### config.mk
export PLATFORM = ihp-sg13g2
export DESIGN_NAME = decode_stage
export DESIGN_NICKNAME = d
export VERILOG_FILES = /design/src/rtl/decode_stage_pkg.sv /design/src/rtl/decode_stage_inst_decoder.sv /design/src/rtl/decode_stage.sv
export SDC_FILE = /design/constraint.sdc
export NUM_CORES = 1
export LEC_CHECK = 0
export BUFFER_PORTS_ARGS = -buffer_cell sg13g2_buf_2
export CAP_MARGIN = 20
export CORE_MARGIN = 25
export CORE_UTILIZATION = 57
export CTS_BUF_LIST = sg13g2_buf_4 sg13g2_buf_8
export DETAILED_ROUTE_END_ITERATION = 7
export PLACE_DENSITY_LB_ADDON = 0.12
export SLEW_MARGIN = 15
export SYNTH_ARGS = -nofsm -noshare
export SYNTH_HDL_FRONTEND = slang
export SYNTH_SLANG_ARGS = --single-unit
export TNS_END_PERCENT = 30
### constraint.sdc
create_clock -name i_clk -period 1.7 [get_ports i_clk]
set_clock_uncertainty 0.1 [all_clocks]
set_input_delay 0.34 -clock i_clk [delete_from_list [all_inputs] [get_ports i_clk]]
set_output_delay 0.34 -clock i_clk [all_outputs]
set_load 0.05 [all_outputs]
### src/rtl/decode_stage_pkg.sv
// Shared types for the N-wide decode stage: opcodes, ALU op codes, skid states
// and the per-lane decode record.
package decode_stage_pkg;

  localparam int DEC_XLEN = 32;

  localparam logic [6:0] OP_R     = 7'b0110011;
  localparam logic [6:0] OP_IMM   = 7'b0010011;
  localparam logic [6:0] OP_LOAD  = 7'b0000011;
  localparam logic [6:0] OP_STORE = 7'b0100011;

  typedef enum logic [2:0] {
    ALU_NOP = 3'b000,
    ALU_ADD = 3'b001,
    ALU_SUB = 3'b010,
    ALU_XOR = 3'b011,
    ALU_AND = 3'b100,
    ALU_SRA = 3'b101,
    ALU_OR  = 3'b110,
    ALU_SLL = 3'b111
  } alu_op_e;

  typedef enum logic [1:0] {
    ST_EMPTY = 2'b00,
    ST_ONE   = 2'b01,
    ST_FULL  = 2'b10
  } skid_state_e;

  typedef struct packed {
    logic                lane_valid;
    logic                illegal;
    logic [4:0]          src0;
    logic [4:0]          src1;
    logic [4:0]          dst;
    logic [DEC_XLEN-1:0] imm;
    alu_op_e             alu_op;
    logic                alu_src;
    logic                reg_write;
    logic                mem_to_reg;
    logic                mem_read;
    logic                mem_write;
  } decode_struct;

endpackage

### src/rtl/decode_stage_inst_decoder.sv
// Single-lane combinational decoder for R/I/load/store formats; unknown
// encodings collapse to an illegal NOP, masked lanes to a plain NOP.
module inst_decoder
  import decode_stage_pkg::*;
#(
  parameter int XLEN = DEC_XLEN
) (
  input  logic [31:0]  inst,
  input  logic         lane_en,
  output decode_struct dec
);

  logic [6:0]      opcode_s;
  logic [2:0]      funct3_s;
  logic [6:0]      funct7_s;
  logic [XLEN-1:0] imm_i_s;
  logic [XLEN-1:0] imm_s_s;
  decode_struct    raw_s;
  logic            bad_s;

  assign opcode_s = inst[6:0];
  assign funct3_s = inst[14:12];
  assign funct7_s = inst[31:25];
  assign imm_i_s  = {{(XLEN-12){inst[31]}}, inst[31:20]};
  assign imm_s_s  = {{(XLEN-12){inst[31]}}, inst[31:25], inst[11:7]};

  // Format decode, then illegal/mask squashing
  always_comb begin
    raw_s = '0;
    bad_s = 1'b0;
    case (opcode_s)
      OP_R: begin
        raw_s.src0       = inst[19:15];
        raw_s.src1       = inst[24:20];
        raw_s.dst        = inst[11:7];
        raw_s.reg_write  = 1'b1;
        raw_s.mem_to_reg = 1'b1;
        case ({funct7_s, funct3_s})
          {7'h00, 3'd0}: raw_s.alu_op = ALU_ADD;
          {7'h20, 3'd0}: raw_s.alu_op = ALU_SUB;
          {7'h00, 3'd4}: raw_s.alu_op = ALU_XOR;
          {7'h20, 3'd5}: raw_s.alu_op = ALU_SRA;
          {7'h00, 3'd6}: raw_s.alu_op = ALU_OR;
          {7'h00, 3'd7}: raw_s.alu_op = ALU_AND;
          {7'h00, 3'd1}: raw_s.alu_op = ALU_SLL;
          default:       bad_s        = 1'b1;
        endcase
      end
      OP_IMM: begin
        raw_s.src0       = inst[19:15];
        raw_s.dst        = inst[11:7];
        raw_s.imm        = imm_i_s;
        raw_s.alu_src    = 1'b1;
        raw_s.reg_write  = 1'b1;
        raw_s.mem_to_reg = 1'b1;
        case (funct3_s)
          3'd0:    raw_s.alu_op = ALU_ADD;
          3'd4:    raw_s.alu_op = ALU_XOR;
          3'd6:    raw_s.alu_op = ALU_OR;
          3'd7:    raw_s.alu_op = ALU_AND;
          default: bad_s        = 1'b1;
        endcase
      end
      OP_LOAD: begin
        raw_s.src0      = inst[19:15];
        raw_s.dst       = inst[11:7];
        raw_s.imm       = imm_i_s;
        raw_s.alu_op    = ALU_ADD;
        raw_s.alu_src   = 1'b1;
        raw_s.reg_write = 1'b1;
        raw_s.mem_read  = 1'b1;
      end
      OP_STORE: begin
        raw_s.src0      = inst[19:15];
        raw_s.src1      = inst[24:20];
        raw_s.imm       = imm_s_s;
        raw_s.alu_op    = ALU_ADD;
        raw_s.alu_src   = 1'b1;
        raw_s.mem_write = 1'b1;
      end
      default: bad_s = 1'b1;
    endcase
    // Writes to x0 are architecturally discarded
    raw_s.reg_write = raw_s.reg_write & (|raw_s.dst);

    dec = '0;
    if (!lane_en) begin
      dec = '0;
    end else if (bad_s) begin
      dec.lane_valid = 1'b1;
      dec.illegal    = 1'b1;
    end else begin
      dec            = raw_s;
      dec.lane_valid = 1'b1;
    end
  end

endmodule

### src/rtl/decode_stage.sv
// N-wide decode stage: per-lane decoders feeding a registered valid/ready
// output with a two-entry skid buffer. Optional trace: DECODE_TRACE_EN.
module decode_stage
  import decode_stage_pkg::*;
#(
  parameter int ISSUE_WIDTH = 2,
  parameter int XLEN        = DEC_XLEN
) (
  input  logic                   i_clk,
  input  logic                   i_rst_n,
  input  logic                   i_flush,
  input  logic                   i_valid,
  output logic                   o_ready,
  input  logic [31:0]            i_insts [0:ISSUE_WIDTH-1],
  input  logic [ISSUE_WIDTH-1:0] i_lane_mask,
  output logic                   o_valid,
  input  logic                   i_ready,
  output decode_struct           o_decode_data [0:ISSUE_WIDTH-1]
);

  decode_struct dec_s  [0:ISSUE_WIDTH-1];
  decode_struct main_r [0:ISSUE_WIDTH-1];
  decode_struct skid_r [0:ISSUE_WIDTH-1];

  skid_state_e state_r;
  skid_state_e next_s;
  logic        valid_r;
  logic        ready_r;
  logic        accept_s;
  logic        xfer_s;
  logic        load_main_s;
  logic        load_skid_s;
  logic        pop_skid_s;

  for (genvar g = 0; g < ISSUE_WIDTH; g++) begin : g_lane
    inst_decoder #(.XLEN(XLEN)) u_dec (
      .inst    (i_insts[g]),
      .lane_en (i_lane_mask[g]),
      .dec     (dec_s[g])
    );
  end

  assign accept_s = i_valid & ready_r;
  assign xfer_s   = valid_r & i_ready;

  // Next-state and buffer steering; flush overrides everything
  always_comb begin
    next_s      = state_r;
    load_main_s = 1'b0;
    load_skid_s = 1'b0;
    pop_skid_s  = 1'b0;
    if (i_flush) begin
      next_s = ST_EMPTY;
    end else begin
      case (state_r)
        ST_EMPTY: begin
          if (accept_s) begin
            next_s      = ST_ONE;
            load_main_s = 1'b1;
          end else begin
            next_s = ST_EMPTY;
          end
        end
        ST_ONE: begin
          if (accept_s && xfer_s) begin
            next_s      = ST_ONE;
            load_main_s = 1'b1;
          end else if (accept_s) begin
            next_s      = ST_FULL;
            load_skid_s = 1'b1;
          end else if (xfer_s) begin
            next_s = ST_EMPTY;
          end else begin
            next_s = ST_ONE;
          end
        end
        ST_FULL: begin
          if (xfer_s) begin
            next_s     = ST_ONE;
            pop_skid_s = 1'b1;
          end else begin
            next_s = ST_FULL;
          end
        end
        default: next_s = ST_EMPTY;
      endcase
    end
  end

  // State plus registered handshake flags derived from the next state
  always_ff @(posedge i_clk) begin
    if (!i_rst_n) begin
      state_r <= ST_EMPTY;
      valid_r <= 1'b0;
      ready_r <= 1'b1;
    end else begin
      state_r <= next_s;
      valid_r <= (next_s != ST_EMPTY);
      ready_r <= (next_s != ST_FULL);
    end
  end

  // Main/skid data registers
  always_ff @(posedge i_clk) begin
    if (!i_rst_n) begin
      for (int l = 0; l < ISSUE_WIDTH; l++) begin
        main_r[l] <= '0;
        skid_r[l] <= '0;
      end
    end else begin
      for (int l = 0; l < ISSUE_WIDTH; l++) begin
        if (load_main_s) begin
          main_r[l] <= dec_s[l];
        end else if (pop_skid_s) begin
          main_r[l] <= skid_r[l];
        end else begin
          main_r[l] <= main_r[l];
        end
        if (load_skid_s) begin
          skid_r[l] <= dec_s[l];
        end else begin
          skid_r[l] <= skid_r[l];
        end
      end
    end
  end

  assign o_valid       = valid_r;
  assign o_ready       = ready_r;
  assign o_decode_data = main_r;

`ifdef DECODE_TRACE_EN
  // Simulation-only trace of every accepted bundle
  always @(posedge i_clk) begin
    if (i_rst_n && !i_flush && accept_s) begin
      for (int l = 0; l < ISSUE_WIDTH; l++) begin
        $display("decode lane %0d fmt=%s src0=%0d src1=%0d dst=%0d imm=%h", l,
                 (!dec_s[l].lane_valid) ? "off" :
                 dec_s[l].illegal ? "ill" :
                 (i_insts[l][6:0] == OP_R) ? "R" :
                 (i_insts[l][6:0] == OP_IMM) ? "I" :
                 (i_insts[l][6:0] == OP_LOAD) ? "L" : "S",
                 dec_s[l].src0, dec_s[l].src1, dec_s[l].dst, dec_s[l].imm);
      end
    end
  end
`else
`endif

endmodule

==> flow_summary.ini <==
[run_status]
status = complete, but fails checks
violations = max-fanout violations

[sta]
final_max_slew_viol_count = 0
tightest_slew_ns = 0.339
fin_tns_setup_ns = 0
max_freq_ghz = 0.642
max_slew_margin_pct = 86.5
drv_fanout = 1
setup_viol = 0
rsz0062_at_grt = false
fin_crit_sh_pct = 91.7
finalHoldViolCount = 0
fin_hold_ws_ns = 0.116
layout_min_cycle_time_ns = 1.56

[global_route]
grt.total_usage_pct = 10.8
grt_pass1_wl_mm = 58.9
grt_overflow = 0
grt_max_degree = 17
grt_antenna_before_repair = 0
grt_pass1_vias = 8362

[detailed_routing]
wl_metal4_mm = 1.39
ant_nets = 0
drc = 0
top_layer = Metal5
wl_per_cell_um = 27.4
drt_iter0_drc = 445
vias = 8538
drtPass1Iterations = 6
wirelength_mm = 39.3
route.layer.metal2.wl_mm = 20.4
via_per_inst = 5.95
wl_metal3_mm = 17.4

[pwr]
powerDensity_nw_per_um2 = 453
p_leak_nw = 562
ir_worst_vdd_mv = 8.03

[clock_network]
cts_hold_buf = 0
clk_pin_slew_ns = 0.03
cts_resized = 0
cts_sinks = 152
cts_tree = built
root_buffer = buf_8
worstSkewPairLatency_ns = 0.30
postCtsSetupBuffers = 0
clock_path_buffers = 3
tritoncts.num_buffers = 49
cts_max_level = 5

[die]
io_pins = 187
die_y_um = 216
die_area_um2 = 46700
rows = 43
start_util_pct = 58.5
die_w_um = 216
taps = 0
core_region_area_um2 = 26900

[setup_path]
worstSetupStartpointType = flop
reg2regPathDepth = 6
crit_fanout = 7
cp.arrival_ns = 1.62
crit_start = o_ready$_SDFF_PN1_
r2r_slack_ns = 0.14
rr_startpoint = o_ready$_SDFF_PN1_
critPathCapture = skid_r[1][41]$_SDFFCE_PN0P_
r2r-end = skid_r[1][41]$_SDFFCE_PN0P_
crit_path_end_kind = flop
critPathRequiredTime_ns = 1.76
critPathKind = reg2reg

[yosys]
avgSynthCellArea_um2 = 15.3
ys_warn_count = 1
synth_cell_types = 36
yosysSeqAreaShare_pct = 47.3
synth_cells = 1027
ys_ff_latch = 152
synth_top_area_share_pct = 47.3
synthTopCellsByArea = dfrbpq_1 47%, o21ai_1 11%, nand3_1 4.4%
yosysTopAreaCell = dfrbpq_1
netlist_area_um2 = 15700

[layout]
final_common_cell = buf_2
diodes = 0
area_growth_syn_to_layout_pct = 25.1
final_cell_mix = 204 x buf_2, 193 x o21ai_1, 152 x dfrbpq_1, 152 x tiehi, 126 x buf_1
nets = 1499
drive_gt1_share_pct = 19.7

[min_path]
hp-class = in2reg
hp-start = i_insts[48]

[placed_design]
dp_hpwl_mm = 31.1
io_buffers = 186
gp_congestion = 0.588

[job]
cap_viol_max_count = 0
[logic make-up (layout without fill, tap and decap cells)]
family / Yosys count / in the layout / share of synthesized area (%)
AO/OA/AOI/OAI: 304 / 304 / 19.0
XOR/XNOR: 5 / 5 / 0.461
buffers and inverters: 200 / 456 / 10.5
flip-flops: 152 / 152 / 47.3
multiplexers: 21 / 21 / 2.42
other: 1 / 152 / 0.0461
AND/OR/NAND/NOR: 344 / 344 / 20.3
[flip-flops by register name, indices dropped and copies added, names as in the netlist]
register,cells
o_decode_data,74
state_r,2
o_ready,1
skid_r,74
o_valid,1
[per-layer routing]
metal / GRT usage, % / up-vias
Metal5: 0 / -
Metal4: 0.0646 / 3
Metal3: 16.9 / 287
Metal2: 27.2 / 3904
Metal1: - / 4344
[Yosys cell counts (all sizes together)]
cell	number
or4	3
inv	56
or3	4
xor2	1
a221oi	25
nand2b	12
nand2	96
tiehi	1
xnor2	4
or2	8
a21o	4
nor4	21
nor2b	14
dfrbpq	152
nand3	77
and4	8
a22oi	38
mux2	21
and2	35
nand4	24
nor2	25
a21oi	44
nor3	9
and3	2
buf	144
nand3b	6
o21ai	193
[where the power goes]
part	switching (mW)	internal [mW]	total [mW]
registers	0.0166	4.90	4.91
clock network	1.14	2.12	3.26
logic	0.536	0.221	0.757
total	1.69	7.24	8.93
[how the worst min path moves through the flow]
stage | endpoint | slack, ns | depth (start not counted)
floorplan | skid_r[1][40]$_SDFFCE_PN0P_ | 0.16 | 2
global placement | skid_r[1][2]$_SDFFCE_PN0P_ | 0.17 | 2
detailed placement | skid_r[0][47]$_SDFFCE_PN0P_ | 0.18 | 2
CTS | skid_r[0][51]$_SDFFCE_PN0P_ | 0.1 | 3
global route | o_decode_data[73]$_SDFFE_PN0P_ | 0.09 | 3
finish | skid_r[0][51]$_SDFFCE_PN0P_ | 0.12 | 3
[stage by stage]
| stage | instance area [um^2] | setup slack (ns) | utilization, % | power [mW] | instances |
|---|---|---|---|---|---|
| 2_1_floorplan | 16800 | 0.213 | - | 5.45 | 1178 |
| 3_3_place_gp | 18500 | 0.00993 | 68.7 | 5.69 | 1377 |
| 3_5_place_dp | 18500 | 0.00273 | 68.7 | 5.70 | 1377 |
| 4_1_cts | 19700 | 0.163 | 73.2 | 8.93 | 1434 |
| 5_1_grt | 19700 | 0.0640 | 73.2 | 9.17 | 1434 |
| 6_report | 19700 | 0.141 | 73.2 | 8.93 | 1434 |
[area by class of cell]
class	instances	area (um^2)
sequential	152	7450
fill	1280	7220
multi-input combinational	674	6640
timing repair buffer	343	3010
clock buffer	49	1160
tie	152	1100
inverter	56	305
clock inverter	8	43.5
[worst max-delay path, stage by stage (launching register included)]
cell	delay, ns
dfrbpq_1	0.19
nand3b_1	0.20
or4_1	0.29
nor2_2	0.15
buf_1	0.19
nand4_1	0.17
o21ai_1	0.14
No activity file was read; power rests on OpenSTA's default activity.
